===== config.mk =====
export PLATFORM = asap7
export DESIGN_NAME = mc_request_queue
export DESIGN_NICKNAME = d
export VERILOG_FILES = /design/src/rtl/mc_request_queue.sv
export SDC_FILE = /design/constraint.sdc
export NUM_CORES = 1
export LEC_CHECK = 0
export BUFFER_PORTS_ARGS = -buffer_cell BUFx2_ASAP7_75t_R
export CAP_MARGIN = 20
export CORE_MARGIN = 3
export CORE_UTILIZATION = 40
export CORNER = BC
export DETAILED_ROUTE_END_ITERATION = 8
export PLACE_DENSITY = 0.57
export SYNTH_ARGS = -nofsm -noshare
export SYNTH_HDL_FRONTEND = slang
export SYNTH_SLANG_ARGS = --single-unit
export TNS_END_PERCENT = 10

===== constraint.sdc =====
# times in ps, capacitances in fF
create_clock -name clk -period 500 [get_ports clk]
set_input_delay 25 -clock clk [delete_from_list [all_inputs] [get_ports clk]]
set_output_delay 25 -clock clk [all_outputs]
set_load 5 [all_outputs]

===== src/rtl/mc_request_queue.sv =====
// mc_request_queue: consumer end of the parser-to-memory-controller request path.
// Buffers timestamped requests in a DEPTH-entry FIFO and releases the head once
// the free-running cycle counter reaches its timestamp. Entry rules (legal op,
// non-decreasing time, bounded requests per timestamp) are enforced on accept;
// offending requests are consumed, dropped and reported on sticky flags.
// Optional build macro MCQ_BYPASS_EN: an empty queue forwards an already-due
// legal request combinationally to the output in its accept cycle.
// Handshakes: a transfer happens on a rising edge where valid & ready are both
// high; valid never depends on ready of the same interface, and ready depends
// on registered state only (bypass only adds a combinational in->out path).
module mc_request_queue #(
    parameter int ADDR_WIDTH    = 36,
    parameter int MEMOP_WIDTH   = 2,
    parameter int TIME_WIDTH    = 32,
    parameter int DEPTH         = 16,
    parameter int MAX_PER_CYCLE = 4
) (
    input  logic                        clk,
    input  logic                        rst,
    input  logic                        in_valid,
    output logic                        in_ready,
    input  logic [TIME_WIDTH-1:0]       in_time,
    input  logic [MEMOP_WIDTH-1:0]      in_op,
    input  logic [ADDR_WIDTH-1:0]       in_addr,
    output logic                        out_valid,
    input  logic                        out_ready,
    output logic [TIME_WIDTH-1:0]       out_time,
    output logic [MEMOP_WIDTH-1:0]      out_op,
    output logic [ADDR_WIDTH-1:0]       out_addr,
    output logic [TIME_WIDTH-1:0]       cur_time,
    output logic [$clog2(DEPTH):0]      count,
    output logic                        err_order,
    output logic                        err_rate,
    output logic                        err_op
);

    localparam int PTR_W  = $clog2(DEPTH);
    localparam int CNT_W  = PTR_W + 1;
    localparam int SAME_W = $clog2(MAX_PER_CYCLE + 1);

    logic [TIME_WIDTH-1:0]  mem_time [DEPTH];
    logic [MEMOP_WIDTH-1:0] mem_op   [DEPTH];
    logic [ADDR_WIDTH-1:0]  mem_addr [DEPTH];

    logic [PTR_W-1:0]      wr_ptr;
    logic [PTR_W-1:0]      rd_ptr;
    logic [CNT_W-1:0]      count_q;
    logic [TIME_WIDTH-1:0] cur_time_q;
    logic [TIME_WIDTH-1:0] last_time;
    logic [SAME_W-1:0]     same_cnt;

    logic accept;
    logic bad_op;
    logic bad_order;
    logic bad_rate;
    logic legal;
    logic fifo_valid;
    logic fifo_deq;
    logic bypass_hit;
    logic bypass_take;
    logic enq;

    assign cur_time = cur_time_q;
    assign count    = count_q;

    // Entry handshake and rule checks; the first failing rule wins the flag.
    always_comb begin
        in_ready  = (count_q != CNT_W'(DEPTH));
        accept    = in_valid & in_ready;
        bad_op    = (in_op == MEMOP_WIDTH'(3));
        bad_order = (in_time < last_time);
        bad_rate  = (in_time == last_time) && (same_cnt == SAME_W'(MAX_PER_CYCLE));
        legal     = accept & ~bad_op & ~bad_order & ~bad_rate;
    end

    // Head release, optional bypass of an empty queue, and output selection.
    always_comb begin
        fifo_valid = (count_q != '0) && (mem_time[rd_ptr] <= cur_time_q);
        bypass_hit = 1'b0;
`ifdef MCQ_BYPASS_EN
        bypass_hit = (count_q == '0) && legal && (in_time <= cur_time_q);
`endif
        if (bypass_hit) begin
            out_valid = 1'b1;
            out_time  = in_time;
            out_op    = in_op;
            out_addr  = in_addr;
        end else if (count_q != '0) begin
            out_valid = fifo_valid;
            out_time  = mem_time[rd_ptr];
            out_op    = mem_op[rd_ptr];
            out_addr  = mem_addr[rd_ptr];
        end else begin
            out_valid = 1'b0;
            out_time  = '0;
            out_op    = '0;
            out_addr  = '0;
        end
        bypass_take = bypass_hit & out_ready;
        fifo_deq    = fifo_valid & out_ready;
        enq         = legal & ~bypass_take;
    end

    // Free-running cycle counter, saturating at all-ones.
    always_ff @(posedge clk) begin
        if (rst) begin
            cur_time_q <= '0;
        end else if (cur_time_q != '1) begin
            cur_time_q <= cur_time_q + 1'b1;
        end
    end

    // Storage array; contents are only meaningful below count, so no reset.
    always_ff @(posedge clk) begin
        if (enq) begin
            mem_time[wr_ptr] <= in_time;
            mem_op[wr_ptr]   <= in_op;
            mem_addr[wr_ptr] <= in_addr;
        end
    end

    // Pointers wrap naturally at DEPTH; count tells full from empty.
    always_ff @(posedge clk) begin
        if (rst) begin
            wr_ptr  <= '0;
            rd_ptr  <= '0;
            count_q <= '0;
        end else begin
            if (enq) wr_ptr <= wr_ptr + 1'b1;
            if (fifo_deq) rd_ptr <= rd_ptr + 1'b1;
            case ({enq, fifo_deq})
                2'b10:   count_q <= count_q + 1'b1;
                2'b01:   count_q <= count_q - 1'b1;
                default: count_q <= count_q;
            endcase
        end
    end

    // Per-timestamp bookkeeping for every legal request, bypassed or stored.
    always_ff @(posedge clk) begin
        if (rst) begin
            last_time <= '0;
            same_cnt  <= '0;
        end else if (legal) begin
            if (in_time == last_time) begin
                same_cnt <= same_cnt + 1'b1;
            end else begin
                same_cnt  <= SAME_W'(1);
                last_time <= in_time;
            end
        end
    end

    // Sticky violation flags, cleared only by reset.
    always_ff @(posedge clk) begin
        if (rst) begin
            err_op    <= 1'b0;
            err_order <= 1'b0;
            err_rate  <= 1'b0;
        end else if (accept) begin
            if (bad_op) begin
                err_op <= 1'b1;
            end else if (bad_order) begin
                err_order <= 1'b1;
            end else if (bad_rate) begin
                err_rate <= 1'b1;
            end
        end
    end

endmodule

===== asap7_excerpts/config.mk =====
# From asap7/config.mk (excerpt)
# The design's config.mk overrides what is set with ?=.
export DONT_USE_CELLS          = *x1p*_ASAP7* *xp*_ASAP7*
export DONT_USE_CELLS          += SDF* ICG*
export MIN_ROUTING_LAYER       ?= M2
export MIN_CLK_ROUTING_LAYER   ?= M4
export MAX_ROUTING_LAYER       ?= M7

===== asap7_excerpts/tech.lef =====
# From asap7/lef/asap7_tech_1x_201209.lef (excerpt)
LAYER M2
  TYPE ROUTING ;
  DIRECTION HORIZONTAL ;
  WIDTH 0.018 ;
  PITCH 0.045 0.036 ;
END M2
LAYER M3
  TYPE ROUTING ;
  DIRECTION VERTICAL ;
  PITCH 0.036 ;
  WIDTH 0.018 ;
END M3
LAYER M4
  TYPE ROUTING ;
  DIRECTION HORIZONTAL ;
  PITCH 0.048 ;
  WIDTH 0.024 ;
END M4
LAYER M5
  TYPE ROUTING ;
  DIRECTION VERTICAL ;
  PITCH 0.048 ;
  WIDTH 0.024 ;
END M5
LAYER M6
  TYPE ROUTING ;
  DIRECTION HORIZONTAL ;
  PITCH 0.064 ;
  WIDTH 0.032 ;
END M6
LAYER M7
  TYPE ROUTING ;
  DIRECTION VERTICAL ;
  PITCH 0.064 ;
  WIDTH 0.032 ;
  TYPE ROUTING ;
  DIRECTION VERTICAL ;
END M7
# From asap7/lef/asap7sc7p5t_28_R_1x_220121a.lef (excerpt)
SITE asap7sc7p5t
  CLASS CORE ;
  SIZE 0.054 BY 0.270 ;
END asap7sc7p5t

===== asap7_excerpts/setRC.tcl =====
# From asap7/setRC.tcl (excerpt)
# kohm/um and fF/um, for estimates until the routed wires are extracted.
set_layer_rc -layer M2 -resistance 4.62311E-02 -capacitance 1.84542E-01
set_layer_rc -layer M3 -resistance 3.63251E-02 -capacitance 1.53955E-01
set_layer_rc -layer M4 -resistance 2.03083E-02 -capacitance 1.89434E-01
set_layer_rc -layer M5 -resistance 1.93005E-02 -capacitance 1.71593E-01
set_layer_rc -layer M6 -resistance 1.18619E-02 -capacitance 1.76146E-01
set_layer_rc -layer M7 -resistance 1.25311E-02 -capacitance 1.47030E-01
set_wire_rc -signal -resistance 3.23151E-02 -capacitance 1.73323E-01
set_wire_rc -clock -resistance 5.13971E-02 -capacitance 1.44549E-01

===== asap7_excerpts/cells.lib =====
/* An excerpt, not the whole library; the values are those that the flow read. It holds, for a
   selection of cell families, the type with the most instances after synthesis of the first run.
   Some cells of the worst setup path after synthesis of the first run are included. Some of that
   path's arcs have their delay table, with only the index points near the path's slews and loads.
   Where several tables fit an arc's edges, the slowest sets its delay; tables that set no delay on
   this path are left out. Further tables are examples, with their first few index points only.
   Units and nominal conditions, the same in each file, are given once. Other cells, attributes and
   tables are omitted. */
/* asap7/lib/NLDM/asap7sc7p5t_AO_RVT_FF_nldm_211120.lib.gz */
library (asap7sc7p5t_AO_RVT_FF_nldm_211120) {
  delay_model : table_lookup;
  capacitive_load_unit (1,ff);
  leakage_power_unit : "1pW";
  time_unit : "1ps";
  voltage_unit : "1V";
  nom_temperature : 0;
  nom_voltage : 0.77;
  operating_conditions (PVT_0P77V_0C) {
    process : 1;
    temperature : 0;
    voltage : 0.77;
  }
  lu_table_template (delay_template_7x7_x1) {
    variable_1 : input_net_transition;
    variable_2 : total_output_net_capacitance;
  }
  cell (AO21x1_ASAP7_75t_R) {
    area : 0.08748;
    leakage_power () {
      value : 82.0151;
    }
    pin (Y) {
      direction : output;
      function : "(A1 * A2) + (B)";
    }
    pin (A1) {
      direction : input;
      capacitance : 0.620008;
      rise_capacitance : 0.620008;
      fall_capacitance : 0.611597;
    }
    pin (A2) {
      direction : input;
      capacitance : 0.634173;
      rise_capacitance : 0.634173;
      fall_capacitance : 0.634001;
    }
    pin (B) {
      direction : input;
      capacitance : 0.634463;
      rise_capacitance : 0.626818;
      fall_capacitance : 0.634463;
    }
  }
  cell (AO31x2_ASAP7_75t_R) {
    area : 0.23328;
    pin (Y) {
      direction : output;
      function : "(A1 * A2 * A3) + (B)";
      timing () {
        related_pin : "A2";
        timing_sense : positive_unate;
        timing_type : combinational;
        cell_rise (delay_template_7x7_x1) {
          index_1 ("5, 10, 20");
          index_2 ("2.88, 5.76");
          values ( \
            "18.3227, 22.7057", \
            "19.3087, 23.6916", \
            "21.2461, 25.6403" \
          );
        }
      }
    }
    pin (A1) {
      direction : input;
      capacitance : 1.23661;
      rise_capacitance : 1.22024;
      fall_capacitance : 1.23661;
    }
    pin (A2) {
      direction : input;
      capacitance : 1.15767;
      rise_capacitance : 1.15767;
      fall_capacitance : 1.15603;
    }
    pin (A3) {
      direction : input;
      capacitance : 1.1476;
      rise_capacitance : 1.1476;
      fall_capacitance : 1.14603;
    }
    pin (B) {
      direction : input;
      capacitance : 0.995971;
      rise_capacitance : 0.995971;
      fall_capacitance : 0.99529;
    }
  }
}
/* asap7/lib/NLDM/asap7sc7p5t_INVBUF_RVT_FF_nldm_220122.lib.gz */
library (asap7sc7p5t_INVBUF_RVT_FF_nldm_211120) {
  lu_table_template (delay_template_7x7_x1) {
    variable_1 : input_net_transition;
    variable_2 : total_output_net_capacitance;
  }
  cell (BUFx3_ASAP7_75t_R) {
    area : 0.08748;
    pin (Y) {
      direction : output;
      function : "A";
      timing () {
        related_pin : "A";
        timing_sense : positive_unate;
        timing_type : combinational;
        cell_fall (delay_template_7x7_x1) {
          index_1 ("20, 40");
          index_2 ("5.76, 11.52");
          values ( \
            "21.196, 26.0084", \
            "26.0286, 30.9357" \
          );
        }
      }
    }
    pin (A) {
      direction : input;
      capacitance : 0.693513;
      rise_capacitance : 0.693366;
      fall_capacitance : 0.693513;
    }
  }
  cell (INVx1_ASAP7_75t_R) {
    area : 0.04374;
    pin (Y) {
      direction : output;
      function : "!A";
      timing () {
        related_pin : "A";
        timing_sense : negative_unate;
        timing_type : combinational;
        cell_fall (delay_template_7x7_x1) {
          index_1 ("20, 40");
          index_2 ("1.44, 2.88, 5.76");
          values ( \
            "10.1602, 14.3589, 21.2492", \
            "13.0167, 18.6943, 27.2499" \
          );
        }
      }
    }
    pin (A) {
      direction : input;
      capacitance : 0.683716;
      rise_capacitance : 0.683678;
      fall_capacitance : 0.683716;
    }
  }
}
/* asap7/lib/NLDM/asap7sc7p5t_OA_RVT_FF_nldm_211120.lib.gz */
library (asap7sc7p5t_OA_RVT_FF_nldm_211120) {
  lu_table_template (delay_template_7x7_x1) {
    variable_1 : input_net_transition;
    variable_2 : total_output_net_capacitance;
  }
  cell (OA21x2_ASAP7_75t_R) {
    area : 0.10206;
    leakage_power () {
      value : 118.393;
    }
    pin (Y) {
      direction : output;
      function : "(A1 * B) + (A2 * B)";
    }
    pin (A1) {
      direction : input;
      capacitance : 0.618357;
      rise_capacitance : 0.61012;
      fall_capacitance : 0.618357;
    }
    pin (A2) {
      direction : input;
      capacitance : 0.64849;
      rise_capacitance : 0.64849;
      fall_capacitance : 0.648421;
    }
    pin (B) {
      direction : input;
      capacitance : 0.636321;
      rise_capacitance : 0.636321;
      fall_capacitance : 0.629252;
    }
  }
  cell (OA22x2_ASAP7_75t_R) {
    area : 0.1458;
    pin (Y) {
      direction : output;
      function : "(A1 * B1) + (A1 * B2) + (A2 * B1) + (A2 * B2)";
      timing () {
        related_pin : "A2";
        timing_sense : positive_unate;
        timing_type : combinational;
        when : "(!A1 * B1 * !B2)";
        cell_rise (delay_template_7x7_x1) {
          index_1 ("10, 20, 40");
          index_2 ("1.44, 2.88, 5.76");
          values ( \
            "17.6166, 20.1215, 24.5014", \
            "20.3759, 22.914, 27.243", \
            "24.5033, 27.0971, 31.5126" \
          );
        }
      }
    }
    pin (A1) {
      direction : input;
      capacitance : 0.610814;
      rise_capacitance : 0.603169;
      fall_capacitance : 0.610814;
    }
    pin (A2) {
      direction : input;
      capacitance : 0.649591;
      rise_capacitance : 0.649288;
      fall_capacitance : 0.649591;
    }
    pin (B1) {
      direction : input;
      capacitance : 0.563203;
      rise_capacitance : 0.563203;
      fall_capacitance : 0.562858;
    }
    pin (B2) {
      direction : input;
      capacitance : 0.618206;
      rise_capacitance : 0.618206;
      fall_capacitance : 0.611621;
    }
  }
}
/* asap7/lib/NLDM/asap7sc7p5t_SIMPLE_RVT_FF_nldm_211120.lib.gz */
library (asap7sc7p5t_SIMPLE_RVT_FF_nldm_250407) {
  lu_table_template (delay_template_7x7) {
    variable_1 : input_net_transition;
    variable_2 : total_output_net_capacitance;
  }
  cell (AND2x2_ASAP7_75t_R) {
    area : 0.08748;
    pin (Y) {
      direction : output;
      function : "(A * B)";
      timing () {
        related_pin : "B";
        timing_sense : positive_unate;
        timing_type : combinational;
        cell_fall (delay_template_7x7) {
          index_1 ("10, 20, 40");
          index_2 ("1.44, 2.88");
          values ( \
            "15.5715, 17.8149", \
            "18.7696, 20.9977", \
            "23.5796, 25.9486" \
          );
        }
      }
    }
    pin (A) {
      direction : input;
      capacitance : 0.565527;
      rise_capacitance : 0.565527;
      fall_capacitance : 0.554236;
    }
    pin (B) {
      direction : input;
      capacitance : 0.577011;
      rise_capacitance : 0.576139;
      fall_capacitance : 0.577011;
    }
  }
  cell (NAND2x1_ASAP7_75t_R) {
    area : 0.08748;
    cell_leakage_power : 73.0228;
    leakage_power () {
      value : 73.0228;
    }
    pin (Y) {
      direction : output;
      function : "(!A) + (!B)";
    }
    pin (A) {
      direction : input;
      capacitance : 1.07898;
      rise_capacitance : 1.07898;
      fall_capacitance : 1.04531;
    }
    pin (B) {
      direction : input;
      capacitance : 1.08055;
      rise_capacitance : 1.07894;
      fall_capacitance : 1.08055;
    }
  }
}
/* asap7/lib/NLDM/asap7sc7p5t_SEQ_RVT_FF_nldm_220123.lib */
library (asap7sc7p5t_SEQ_RVT_FF_nldm_220123) {
  power_lut_template (passive_power_template_7x1) {
    variable_1 : input_transition_time;
  }
  cell (DFFHQNx1_ASAP7_75t_R) {
    area : 0.2916;
    leakage_power () {
      value : 150.698;
    }
    pin (QN) {
      direction : output;
      function : "IQN";
    }
    pin (CLK) {
      direction : input;
      capacitance : 0.52201;
      rise_capacitance : 0.517449;
      fall_capacitance : 0.52201;
      internal_power () {
        when : "(!D * !QN)";
        fall_power (passive_power_template_7x1) {
          index_1 ("5, 10, 20");
          values ( \
            "0.729938, 0.724046, 0.718802" \
          );
        }
      }
    }
    pin (D) {
      direction : input;
      capacitance : 0.62135;
      rise_capacitance : 0.62135;
      fall_capacitance : 0.619256;
    }
    ff (IQN,IQNN) {
      clocked_on : "CLK";
      next_state : "!D";
    }
  }
}

* Use of the excerpt's cells after synthesis of the first run *
instances and area
  cell              number  area (um^2)
  DFFHQNx1          1207    351.961
  NAND2x1           1060    92.729
  OA21x2            951     97.059
  AO21x1            708     61.936
  AND2x2            445     38.929
  INVx1             243     10.629
  BUFx3             42      3.674
  OA22x2            5       0.729
  AO31x2            2       0.467
  other types (41)  1859    180.748
  total             6522    838.860

* Cell delays on the worst setup path before layout of the first run *
Ideal clock, no wire load.

launch
  path type = register to register
  clock arrival at the launching flip-flop = 0.0 ps

arc by arc
  cell      pins       edge in and out  input slew (ps)  fanout  load (fF)  arc delay (ps)  arrival at the output (ps)
  DFFHQNx1  CLK to QN  rise to fall     0.0              5       4.61       45.4            45.4
  BUFx3     A to Y     fall to fall     32.9             10      6.71       25.1            70.5
  BUFx4f    A to Y     fall to fall     15.0             10      8.52       20.0            90.5
  BUFx2     A to Y     fall to fall     14.0             10      6.06       22.6            113.1
  AND2x2    B to Y     fall to fall     18.1             1       0.63       16.9            130.0
  AO21x1    B to Y     fall to fall     5.5              1       1.33       17.0            147.0
  AOI22x1   A2 to Y    fall to rise     10.2             1       1.16       11.0            158.0
  AO31x2    A2 to Y    rise to rise     19.5             4       2.98       21.3            179.4
  OA22x2    A2 to Y    rise to rise     14.2             2       1.21       18.4            197.7
  AND4x1    B to Y     rise to rise     8.5              3       1.84       25.2            223.0
  AND4x1    A to Y     rise to rise     17.1             3       2.54       28.6            251.5
  OA31x2    B1 to Y    rise to rise     21.1             2       1.92       25.3            276.8
  OA31x2    A2 to Y    rise to rise     11.3             1       1.33       20.9            297.7
  BUFx6f    A to Y     rise to rise     9.5              10      8.94       15.9            313.6
  NOR2x1    A to Y     rise to fall     12.3             2       3.89       16.9            330.5
  FAx1      CI to CON  fall to rise     25.4             2       1.32       22.8            353.2
  INVx1     A to Y     rise to fall     36.2             2       2.17       15.2            368.4
  FAx1      CI to CON  fall to rise     18.8             1       0.68       17.4            385.8
  INVx1     A to Y     rise to fall     29.5             2       2.07       13.7            399.5
  NAND3x1   A to Y     fall to rise     16.9             2       1.71       13.7            413.2
  AND4x1    D to Y     rise to rise     23.0             1       0.63       23.0            436.2
  AO21x1    B to Y     rise to rise     10.4             1       0.62       11.6            447.9

end of the path
  data arrival time = 447.9 ps
  required time = 484.9 ps
  setup slack = 37.0 ps

==> results of run 1 <==
[synth_stat cells (42+ instances only)]
master / n / area share [%]
DFFHQNx1: 1207 / 42
AND2x2: 445 / 4.6
INVx1: 243 / 1.3
OR3x1: 102 / 1.1
OR2x2: 61 / 0.64
BUFx2: 567 / 4.9
OAI21x1: 147 / 2.0
OA211x2: 296 / 4.1
NAND2x1: 1060 / 11
BUFx3: 42 / 0.44
AO21x1: 708 / 7.4
NOR2x1: 273 / 2.8
AND3x1: 137 / 1.4
OA21x2: 951 / 12
[state kept, by name (all words and copies together), names as in the netlist, named ones only]
| register | count |
|---|---|
| mem_op | 32 |
| mem_addr | 576 |
| rd_ptr | 4 |
| wr_ptr | 4 |
| last_time | 32 |
| err_rate | 1 |
| same_cnt | 3 |
| mem_time | 512 |
| cur_time | 32 |
| err_op | 1 |
| err_order | 1 |
| count | 5 |
[worst paths after layout]
kind                           to  slack, ps  depth (start not counted)
setup / recovery        out_op[1]          2                          9
hold / removal    mem_addr[7][26]         13                          5
setup reg to reg         count[3]          9                         22
hold reg to reg   mem_time[0][29]         36                          1
[repair_timing]
action | 4_1_cts | 5_1_grt
hold endpoints to repair | 1152 | 0
pin swaps | 0 | 18
gates cloned | 0 | 4
gates resized for setup | 4 | 24
hold buffers | 280 | 0
endpoints found under the setup margin | 9 | 21
setup buffers | 0 | 10
[logic make-up after synthesis]
logic type / count (synthesis) / synth area share (%)
flops: 1207 / 42.0
compound gates: 2246 / 27.5
simple gates: 2154 / 22.8
fa+ha+maj: 14 / 0.236
xor+xnor: 36 / 0.692
buf+inv: 865 / 6.81
[critical path: cells and delay by family (launching register included)]
kind | cells | cell delay, ps
compound gates | 2 | 74
buf+inv | 5 | 141
flops | 1 | 63
simple gates | 2 | 36
[through the flow]
stage	utilization (%)	hold slack [ps]
6_report	43.8	13.3
5_1_grt	43.8	8.63
4_1_cts	43.6	0.0127
3_5_place_dp	40.7	35.6
3_3_place_gp	40.7	35.6
2_1_floorplan	-	28.6
[power groups by stage]
stage | Sequential (mW) | Combinational [mW] | Clock (mW)
2_1_floorplan | 4.67 | 1.77 | 0
3_3_place_gp | 4.71 | 2.07 | 0
3_5_place_dp | 4.70 | 2.07 | 0
4_1_cts | 4.58 | 2.16 | 3.63
5_1_grt | 4.59 | 2.27 | 3.73
6_report | 4.57 | 2.17 | 3.61
[area by class of cell]
cell class                 instances  area (um^2)  area share, %
sequential                      1207          352           38.7
tap                              421         12.3           1.35
multi-input combinational       4450          431           47.4
clock buffer                     103         36.5           4.01
timing repair buffer             698         63.3           6.96
clock inverter                    19         3.03          0.333
inverter                         246         11.2           1.23
[layer usage]
metal / global-route usage (%) / vias to the layer above / share of wire, %
M6: 0 / 0 / 0
M3: 18.9 / 2677 / 48
M7: 0 / - / 0
M4: 2.16 / 260 / 7.9
M2: 23.3 / 33583 / 43
M1: - / 22122 / -
M5: 1.09 / 0 / 1.6
==> run summary, run 1 <==
The maximum single-stage delay on the critical path is 63 ps. The area added between synthesis and finish is 8.44%. The I/O pin count is approximately 190.

Dividing the detail-routed via count by the number of cells gives 8.21. The die is around 52 um tall. After detailed routing, the number of remaining DRC violations is 0. Clock tree synthesis found a total of 1,207 sinks. The count of max-cap constraint violations came out at 0.

After detailed placement, the design holds a cell count of about 6,700. The TritonCTS buffer count came out at 67. The share of total power consumed by net switching is 25.4%. In this run, synthesis produced a sequential element count of approximately 1,200. The run finished with clean final reports.

The number of nets in the final layout is roughly 6,700. The maximum clock frequency came out at 2010 MHz. The sum of internal, switching and leakage power came out at roughly 10 mW.

The fraction of registers with async set or reset after synthesis is 0%. The relative max-transition margin is 17.5%. The number of endpoints with negative hold slack in the final report is 0.

The power spent charging and discharging nets is ~2.6 mW. TritonCTS built the clock tree. In this run the most critical hold path is launched from in_addr[26].

Buffers placed on the I/O ports in this run total ~190. The flip-flop cell with the highest count after synthesis is DFFHQNx1. The register share of total power came out at 44.2%. The share of total power in combinational logic came out at a little over a fifth. After technology mapping, the gate count stands at ~6,500. The final total negative setup slack came out at 0 ps. The netlist uses 50 different library cells. The fraction of final layout cells sized beyond drive strength 1 came out at between 30% and 40%. The per-cell routed wire length is 3.08 um. Prior to clock tree synthesis, the placed netlist has a worst setup slack of 11.9 ps. The transition time of the tightest slew-check pin came out at between 200 and 300 ps. Setup violations remaining at the end of the flow were counted as 0. The diode insertion count for antenna repair is 0. The pin count of the biggest net entering global routing came out at 133.

After global routing the overflow that remains totals 0. The first global-routing pass estimated 31,400 um of wire. For this run, the number of Yosys warnings is 1. The number of global-route vias before repair is around 50,000. The wire length the detailed router placed on M2 came out at between 9000 and 10,000 um. The die covers roughly 2700 um^2. The worst clock skew came out at between 9 and 10 ps.

For the worst-skew pair, the clock arrives at the later sink with an insertion delay of ~80 ps. The area inside the core boundary is roughly 2100 um^2. Setup slack closes at 2.11 ps. The starting utilization of the core area is roughly two fifths. Dividing the synthesized area by the synthesized cell count gives between 0.1 and 0.15 um^2. The final standard cell count with taps included and fillers excluded came out at 7,144. The number of placement rows came out at roughly 170. In this run the worst hold path is classified as primary input to register. The detail route stage leaves a number of antenna-violating nets equal to 0. The first-iteration detailed-routing DRC count came out at between 1,000 and 1,500.

The time the final worst path needs with I/O delays and setup came out at 498 ps. The clock network accounts for 34.9% of the total power. The worst setup path is launched from a register. The internal power summed over all cells came out at between 7 and 8 mW.

Summed over all nets, wire length on M4 after detailed routing comes to approximately 1700 um. The power per standard cell area came out at 11,400 nW/um^2. The type of destination of the critical path is a primary output. The post-synthesis cell area came out at 839 um^2. At the worst endpoint, the arrival time is 473 ps. In this run the worst path has a maximum fanout of 42. The filler cell count came out at 10,072.

The final critical path takes up 99.6% of the cycle. Detailed routing placed a total of about 10,000 um of wire on M3. In this run the clock root is driven by a BUFx16f.

The top cell types in the final layout, fill and taps aside, are 1,203 x DFFHQNx1, 1,053 x NAND2x1, 951 x OA21x2. After clock tree synthesis, the clock-pin slew on the worst setup and hold paths is about 17 ps. The post-place instance area came out at about 840 um^2. The sum of routed wire length over all layers is 22,000 um. After routing the design area is slightly above 900 um^2.

The post-synthesis net count came out at between 6,000 and 7,000. The number of levels the H-tree was split into is 3. The required time of the critical path is between 400 and 500 ps. Once detailed placement completed, the half-perimeter wirelength came to around 14,000 um.

The maximum vdd drop came out at ~0.005 V. The critical path goes through INVx5 -> BUFx6f -> BUFx3 -> BUFx4f -> OA211x2 -> OR3x1 -> AND3x1 -> OA21x2 -> BUFx2. Leaving out fill and tap cells, the most frequent cell in the layout is DFFHQNx1. The total number of vias came out at 58,642.

The aggregate global-route resource usage came out at a little under a tenth. The number of buffers on the longest clock path came out at 3. The leakage dissipation is between 600 and 700 nW. The register area share after synthesis came out at a little over two fifths. The number of pins with negative max-slew slack in the final report came to 0.

The weighted congestion reported at the end of routability-driven placement came out at 0.585. The worst setup path is of the register to primary output kind. The slowest stage of the critical path is the DFFHQNx3 cell. The number of optimization iterations in the first detailed-route pass is 5. Setup repair after global routing could not meet its margin everywhere.

The x dimension of the die is just over 50 um.
No activity file was read; power rests on OpenSTA's default activity.
==> run 2: changes to the inputs <==
CTS_BUF_LIST = BUFx4_ASAP7_75t_R BUFx8_ASAP7_75t_R   (was not set)
==> run summary, run 2 (synthesis results as in run 1) <==
The aggregate global-route resource usage is 9.52% (+0.13 points). The required time of the critical path came out at 475 ps (about the same). The worst setup path is captured at a primary output. The weighted congestion reported at the end of routability-driven placement was 0.585 (unchanged). The fraction of final layout cells sized beyond drive strength 1 is 41.4% (+1.5 points). Traced cell by cell, the critical path runs through INVx5 -> BUFx6f -> BUFx3 -> BUFx4f -> OA211x2 -> OR3x1 -> AND3x1 -> OA21x2 -> BUFx2.

The global-route M2 utilization was 23.6% (+0.32 points). The pre-CTS setup slack is 11.9 ps (unchanged). The clock-pin slew on the worst setup and hold paths came out at 13 ps (-4 ps). The count of cells along the worst register-to-register path is 20 (-9.1%). The number of buffers on the longest clock path is 3 (unchanged). The maximum clock frequency is 2020 MHz (+0.40%). The wire length on M3 came out at 10,500 um (+0.29%). The global routing usage on M4 came out at 2.20% (+0.042 points). The flip-flop count of the largest register after layout came out at 576 (unchanged). The final antenna-violating net count is 0 (unchanged). The sum of internal, switching and leakage power is 10.0 mW (-3.4%). More flip-flops sit in one register than any other, and that register is mem_addr. The worst hold path belongs to the class primary input to register.

The maximum single-stage delay on the critical path is 58 ps (-5 ps). The leakage dissipation is 670 nW (-0.81%). The number of remaining DRC errors was 0 (unchanged).

The number of nets in the final layout came out at 6,860 (+1.7%). The sum of routed wire length over all layers is 22,200 um (+1.1%). The wire length the detailed router placed on M2 came out at 9500 um (+0.86%). The starting utilization of the core area came out at 40.4% (unchanged).

The register-to-register path setup slack came out at 14 ps (+5 ps). The worst hold slack after final layout is 14.4 ps (+1.10 ps). The pin count of the biggest net entering global routing came out at 133 (unchanged).

The number of placement rows came out at 168 (unchanged). The library cell used as clock root buffer is BUFx8. The maximum vdd drop came out at 0.00302 V (-39%).

The slowest stage of the critical path belongs to the cell DFFHQNx3. The TritonCTS buffer count came out at 146 (+120%). The TritonCTS clock tree is built. The setup violation total in the final timing report came out at 0 (unchanged). The library cell used most frequently in the layout, excluding fill and tap cells, is DFFHQNx1. The maximum net fanout on the critical path came out at 42 (unchanged). The half-perimeter wire length after detailed placement came out at 13,800 um (unchanged). The worst clock skew came out at 7.06 ps (-2.58 ps). The first-iteration detailed-routing DRC count was 1,175 (-4.3%). The setup path with the least slack is of type register to primary output. The full die area is 2680 um^2 (unchanged). The vias per cell was 8.15 (-0.77%). In this run the most used layer during global routing was M2. The sequential cell area in the final layout came out at 352 um^2 (unchanged). The number of endpoints with negative hold slack in the final report came to 0 (unchanged). The arrival time of the worst setup path is 471 ps (-2 ps). The combined area of the multi-input logic cells was 431 um^2 (about the same). The final standard cell count with taps included and fillers excluded came out at 7,313 (+2.4%).

The total number of vias is 59,567 (+1.6%). The worst hold path terminates at last_time[0]. The M4 routed wirelength is 1830 um (+5.1%). The minimum setup slack in the final design came out at 4.11 ps (+2.00 ps). The number of levels the H-tree was split into came to 4 (+1). The flow ran to the end, and the final reports show no timing, DRC or antenna violations. The M3 demand-to-capacity share in global routing was 18.9% (+0.039 points). Setup repair after global routing could not meet its margin everywhere. The worst setup path is launched from a register. The relative max-transition margin is 13.6% (-3.8 points).

The top cell types in the final layout, fill and taps aside, are 1,203 x DFFHQNx1, 1,057 x NAND2x1, 951 x OA21x2. The worst hold path cell count is 5 (unchanged). The I/O pin count came out at 186 (unchanged). The per-cell routed wire length is 3.04 um (-1.2%). The filler cell count came to 10,266 (+1.9%). The total congestion overflow after global routing came to 0 (unchanged). The largest registers in the layout are mem_addr: 576 flops, mem_time: 512 flops.

The count of max-cap constraint violations is 0 (unchanged). The insertion delay of the later-clocked pin in the worst-skew pair is 85 ps (+5 ps). The share of the core filled with cells came out at 43.9% (+0.074 points).

The x dimension of the die is 51.8 um (unchanged). The diode insertion count for antenna repair is 0 (unchanged). The vertical extent of the die came out at 51.8 um (unchanged). The area inside the core boundary came to 2070 um^2 (unchanged). The number of optimization iterations in the first detailed-route pass came out at 5 (unchanged). The total of buffers placed on input and output ports came out at 185 (unchanged). The final cycle utilization of the critical path came to 99.2% (-0.40 points). The area added between synthesis and finish came out at 8.63%. The sink count of the clock tree is 1,207 (unchanged).

In this run the critical register-to-register path is captured at count[3]. The instance count after placement with tap cells included is 6,727 (unchanged). The power per standard cell area is 11,000 nW/um^2 (-3.6%). The time the final worst path needs with I/O delays and setup is 496 ps (-2.00 ps). The worst hold path begins at in_time[0]. The number of pins with negative max-slew slack in the final report is 0 (unchanged). The transition time of the tightest slew-check pin came to 276 ps (+12.2 ps). The first-pass GRT wire length came out at 31,700 um (+1.2%). The number of global-route vias before repair is 51,354 (+1.9%).
-- run 2: changes by cell type in the layout (fill, tap and decap cells not counted), moves of 15 or more --
cell	delta
INVx2	+15
BUFx24	-68
BUFx4	+49
BUFx2	+24
BUFx8	+177
-- run 2: repair_timing --
action | 4_1_cts | 5_1_grt
endpoints found under the hold margin | 1154 | 0
setup buffers | 0 | 11
pin swaps | 0 | 15
gates resized for setup | 4 | 58
hold buffers | 313 | 0
endpoints found under the setup margin | 10 | 25
cloned | 0 | 6
-- run 2: worst max-delay path, delay by kind of cell (launching register included) --
kind | cells | cell delay (ps)
DFF | 1 | 58
AOI/OAI and AO/OA | 2 | 73
and+or+nand+nor | 2 | 36
buffers and inverters | 5 | 141
-- run 2: layout make-up --
class | count | share of cell area, %
clock buffer | 224 | 3.92
clock inverter | 32 | 0.322
tap | 421 | 1.35
inverter | 246 | 1.21
multi-input combinational | 4450 | 47.3
timing repair buffer | 733 | 7.24
sequential | 1207 | 38.6
-- run 2: metrics by stage --
stage	cell area (um^2)	TNS [ps]
2_1_floorplan	839	0
3_3_place_gp	845	0
3_5_place_dp	845	0
4_1_cts	906	-10.6
5_1_grt	911	-6.17
6_report	911	0
-- run 2: metal layers --
layer | vias up | share of wire (%)
M5 | 0 | 1.8
M7 | - | 0
M6 | 0 | 0
M3 | 2881 | 47
M4 | 374 | 8.2
M2 | 33905 | 43
M1 | 22407 | -
-- run 2: report_power, final --
group / internal (mW) / total, mW / switching (mW) / leakage, nW
Sequential: 4.30 / 4.58 / 0.278 / 162
Clock: 1.84 / 3.23 / 1.40 / 32.2
Combinational: 1.23 / 2.18 / 0.950 / 477
-- run 2: worst max path at each step --
stage | from | endpoint | slack (ps) | depth (start not counted)
6_report | register | out_op[1] | 4 | 9
5_1_grt | register | out_valid | -6 | 15
4_1_cts | register | out_valid | -11 | 15
3_5_place_dp | register | count[3] | 12 | 20
3_3_place_gp | register | count[3] | 9 | 20
2_1_floorplan | register | count[3] | 37 | 21
==> run 3: changes to the inputs <==
CORE_UTILIZATION = 50   (was 40)
PLACE_DENSITY = 0.68   (was 0.57)
==> run summary, run 3 (synthesis results as in run 1) <==
The area inside the core boundary was 1660 um^2 (-20%). The final cycle utilization of the critical path is 98.9% (-0.30 points). The cell occurring most often along the worst timing path is AND4x1. The share of total power consumed by net switching came out at 26.1% (-0.11 points).

The arrival time of the worst setup path came out at 571 ps (+100 ps). The sum of internal, switching and leakage power came out at 9.83 mW (-1.7%). The first-pass GRT wire length came out at 30,500 um (-3.8%).

The maximum clock frequency is 2020 MHz (+0.30%). The final antenna-violating net count is 0 (unchanged). Traced cell by cell, the critical path runs through BUFx12f -> BUFx4f -> NAND2x1 -> OA211x2 -> OR3x1 -> AO21x1 -> NAND3x1 -> AND4x1 -> AND4x1 -> OA21x2 -> OA31x2 -> OA31x2 -> NOR2x1 -> FAx1 -> INVx1 -> FAx1 -> INVx1 -> OR3x1 -> AND4x1 -> AO21x1. Leaving out fill and tap cells, the most frequent cells in the layout are 1,203 x DFFHQNx1, 1,057 x NAND2x1, 951 x OA21x2. The number of remaining DRC errors is 0 (unchanged).

The setup violation total in the final timing report is 0 (unchanged). The proportion of power drawn by the clock network came out at 31.6% (-0.7 points). The number of placement rows came out at 150 (-11%). The flip-flop count of the largest register after layout was 576 (unchanged).

Among all stages on the critical path, the largest delay is contributed by DFFHQNx3. The fraction of final layout cells sized beyond drive strength 1 is 41.0% (-0.38 points). The clock-pin slew on the worst setup and hold paths is 12 ps (about the same). The flow ran to the end, and the final reports show no timing, DRC or antenna violations. In the final layout, the registers with the most flip-flops are mem_addr: 576 flops, mem_time: 512 flops.

The vias per cell is 8.23 (+0.99%). The worst setup path is of the register to register kind. The worst setup path is captured at a register. The number of global-route vias before repair is 51,837 (+0.94%).

The weighted congestion reported at the end of routability-driven placement came out at 0.597 (+2.1%). The wire length on M3 came to 9940 um (-5.2%). The maximum single-stage delay on the critical path is 66 ps (+8 ps).

The aggregate global-route resource usage is 10.9% (+1.4 points). The first-iteration detailed-routing DRC count is 1,216 (+3.5%). The full die area came out at 2210 um^2 (-18%). The count of max-cap constraint violations came out at 0 (unchanged). Setup repair after global routing could not meet its margin everywhere.

The x dimension of the die came out at 47.0 um (-9.3%). The number of levels the H-tree was split into is 4 (unchanged). The register name with the most flops is mem_addr. The number of nets in the final layout came out at 6,833 (-0.39%).

The vertical extent of the die is 47.0 um (-9.3%). The sum of routed wire length over all layers is 20,800 um (-6.2%). The worst hold path cell count is 5 (unchanged).

The per-cell routed wire length came to 2.88 um (-5.2%). The sink count of the clock tree is 1,207 (unchanged). The count of cells along the worst register-to-register path came out at 20 (unchanged). The register share of total power came to 46.6% (+0.8 points). The wire length the detailed router placed on M2 is 8240 um (-13%). The worst clock skew is 9.99 ps (+2.93 ps).

The share of total power in combinational logic is 21.7% (about the same). The TritonCTS buffer count is 144 (-1.4%). The kind of path behind the tightest hold check is primary input to register. The M4 routed wirelength is 2230 um (+22%).

The maximum vdd drop is 0.00452 V (+50%). STA classifies the critical path startpoint as a register. The filler cell count came out at 8,415 (-18%). The time the final worst path needs with I/O delays and setup came to 494 ps (-1.48 ps). The power per standard cell area is 10,900 nW/um^2 (-0.75%). The relative max-transition margin is 6.85% (-6.8 points). The number of endpoints with negative hold slack in the final report came out at 0 (unchanged). The TritonCTS clock tree is built. The total congestion overflow after global routing is 0 (unchanged). The half-perimeter wire length after detailed placement is 12,900 um (-6.5%). The leakage dissipation came out at 662 nW (-1.3%). The area added between synthesis and finish is 7.58%. The transition time of the tightest slew-check pin came out at 298 ps (+21.7 ps). In this run the clock root is driven by a BUFx8. The required time of the critical path came to 576 ps (+101 ps). The total number of vias is 59,524 (-0.072%). The worst hold slack after final layout is 10.2 ps (-4.23 ps). The I/O pin count came out at 186 (unchanged). The total of buffers placed on input and output ports came out at 185 (unchanged).

The number of optimization iterations in the first detailed-route pass came to 4 (-1). The library cell used most frequently in the layout, excluding fill and tap cells, is DFFHQNx1. The number of pins with negative max-slew slack in the final report came out at 0 (unchanged). The number of buffers on the longest clock path is 3 (unchanged). The maximum net fanout on the critical path came out at 21 (-50%). The pin count of the biggest net entering global routing came to 141 (+6.0%). The diode insertion count for antenna repair is 0 (unchanged). The power spent charging and discharging nets is 2.57 mW (-2.1%). The starting utilization of the core area came out at 50.6% (+10 points). The insertion delay of the later-clocked pin in the worst-skew pair is 86 ps (about the same).

The internal power summed over all cells came to 7.26 mW (-1.6%).
[run 3: cell types whose count changed in the layout (fill, tap and decap cells not counted), moves of 3 or more]
cell | previous run | this run
BUFx8 | 177 | 170
BUFx2 | 496 | 468
INVx2 | 17 | 23
BUFx24 | 6 | 0
INVx4 | 4 | 7
BUFx3 | 131 | 142
BUFx4f | 5 | 1
BUFx6f | 83 | 88
AND3x1 | 133 | 136
AND2x4 | 12 | 1
BUFx4 | 49 | 44
AND2x2 | 434 | 445
[run 3: area by class of cell]
class / instances / area [um^2] / area share (%)
Inverter: 246 / 11.0 / 1.21
Timing Repair Buffer: 708 / 61.7 / 6.83
Multi-Input combinational cell: 4450 / 430 / 47.7
Sequential cell: 1207 / 352 / 39.0
Clock buffer: 212 / 33.9 / 3.75
Clock inverter: 37 / 2.57 / 0.284
Tap cell: 376 / 11.0 / 1.21
[run 3: per-layer routing]
| metal | track usage, % | up-vias | part of all wire (%) |
|---|---|---|---|
| M5 | 1.85 | 4 | 2.0 |
| M7 | 0 | - | 0.038 |
| M4 | 3.00 | 343 | 11 |
| M1 | - | 22346 | - |
| M2 | 26.2 | 33500 | 40 |
| M6 | 0 | 4 | 0 |
| M3 | 21.8 | 3327 | 48 |
[run 3: stage by stage]
step | worst slack, ps | setup TNS (ps) | cells | instance area [um^2] | util (%)
after floorplan | 37.0 | 0 | 6522 | 839 | -
after global placement | 16.3 | 0 | 6698 | 844 | 50.9
after detailed placement | 17.6 | 0 | 6698 | 844 | 50.9
after CTS | 5.26 | 0 | 7232 | 901 | 54.4
after global routing | -4.00 | -4.00 | 7236 | 902 | 54.4
final | 5.59 | 0 | 7236 | 902 | 54.4
[run 3: final timing paths]
check                                     from              to  slack (ps)
worst max-delay path                  register        count[3]           6
worst min-delay path               in_time[18]   last_time[18]          10
worst max register to register        register        count[3]           6
worst min register to register  mem_time[9][6]  mem_time[9][6]          37
[run 3: critical path: cells and delay by family, from the launching register on]
kind | cells | cell delay, ps
fa+ha+maj | 2 | 41
simple gates | 8 | 150
buf+inv | 4 | 71
compound gates | 6 | 133
flops | 1 | 66
[run 3: timing repair]
item,4_1_cts,5_1_grt
setup buffers,0,1
hold buffers,284,0
gates cloned,1,2
hold endpoints to repair,1155,0
setup endpoints to repair,12,11
gates resized for setup,4,10
[run 3: power by group through the flow]
| stage | clock (mW) | combinational, mW | sequential (mW) |
|---|---|---|---|
| final | 3.11 | 2.14 | 4.58 |
| after global routing | 3.24 | 2.22 | 4.60 |
| after CTS | 3.12 | 2.13 | 4.58 |
| after detailed placement | 0 | 2.05 | 4.70 |
| after global placement | 0 | 2.04 | 4.70 |
| after floorplan | 0 | 1.77 | 4.67 |
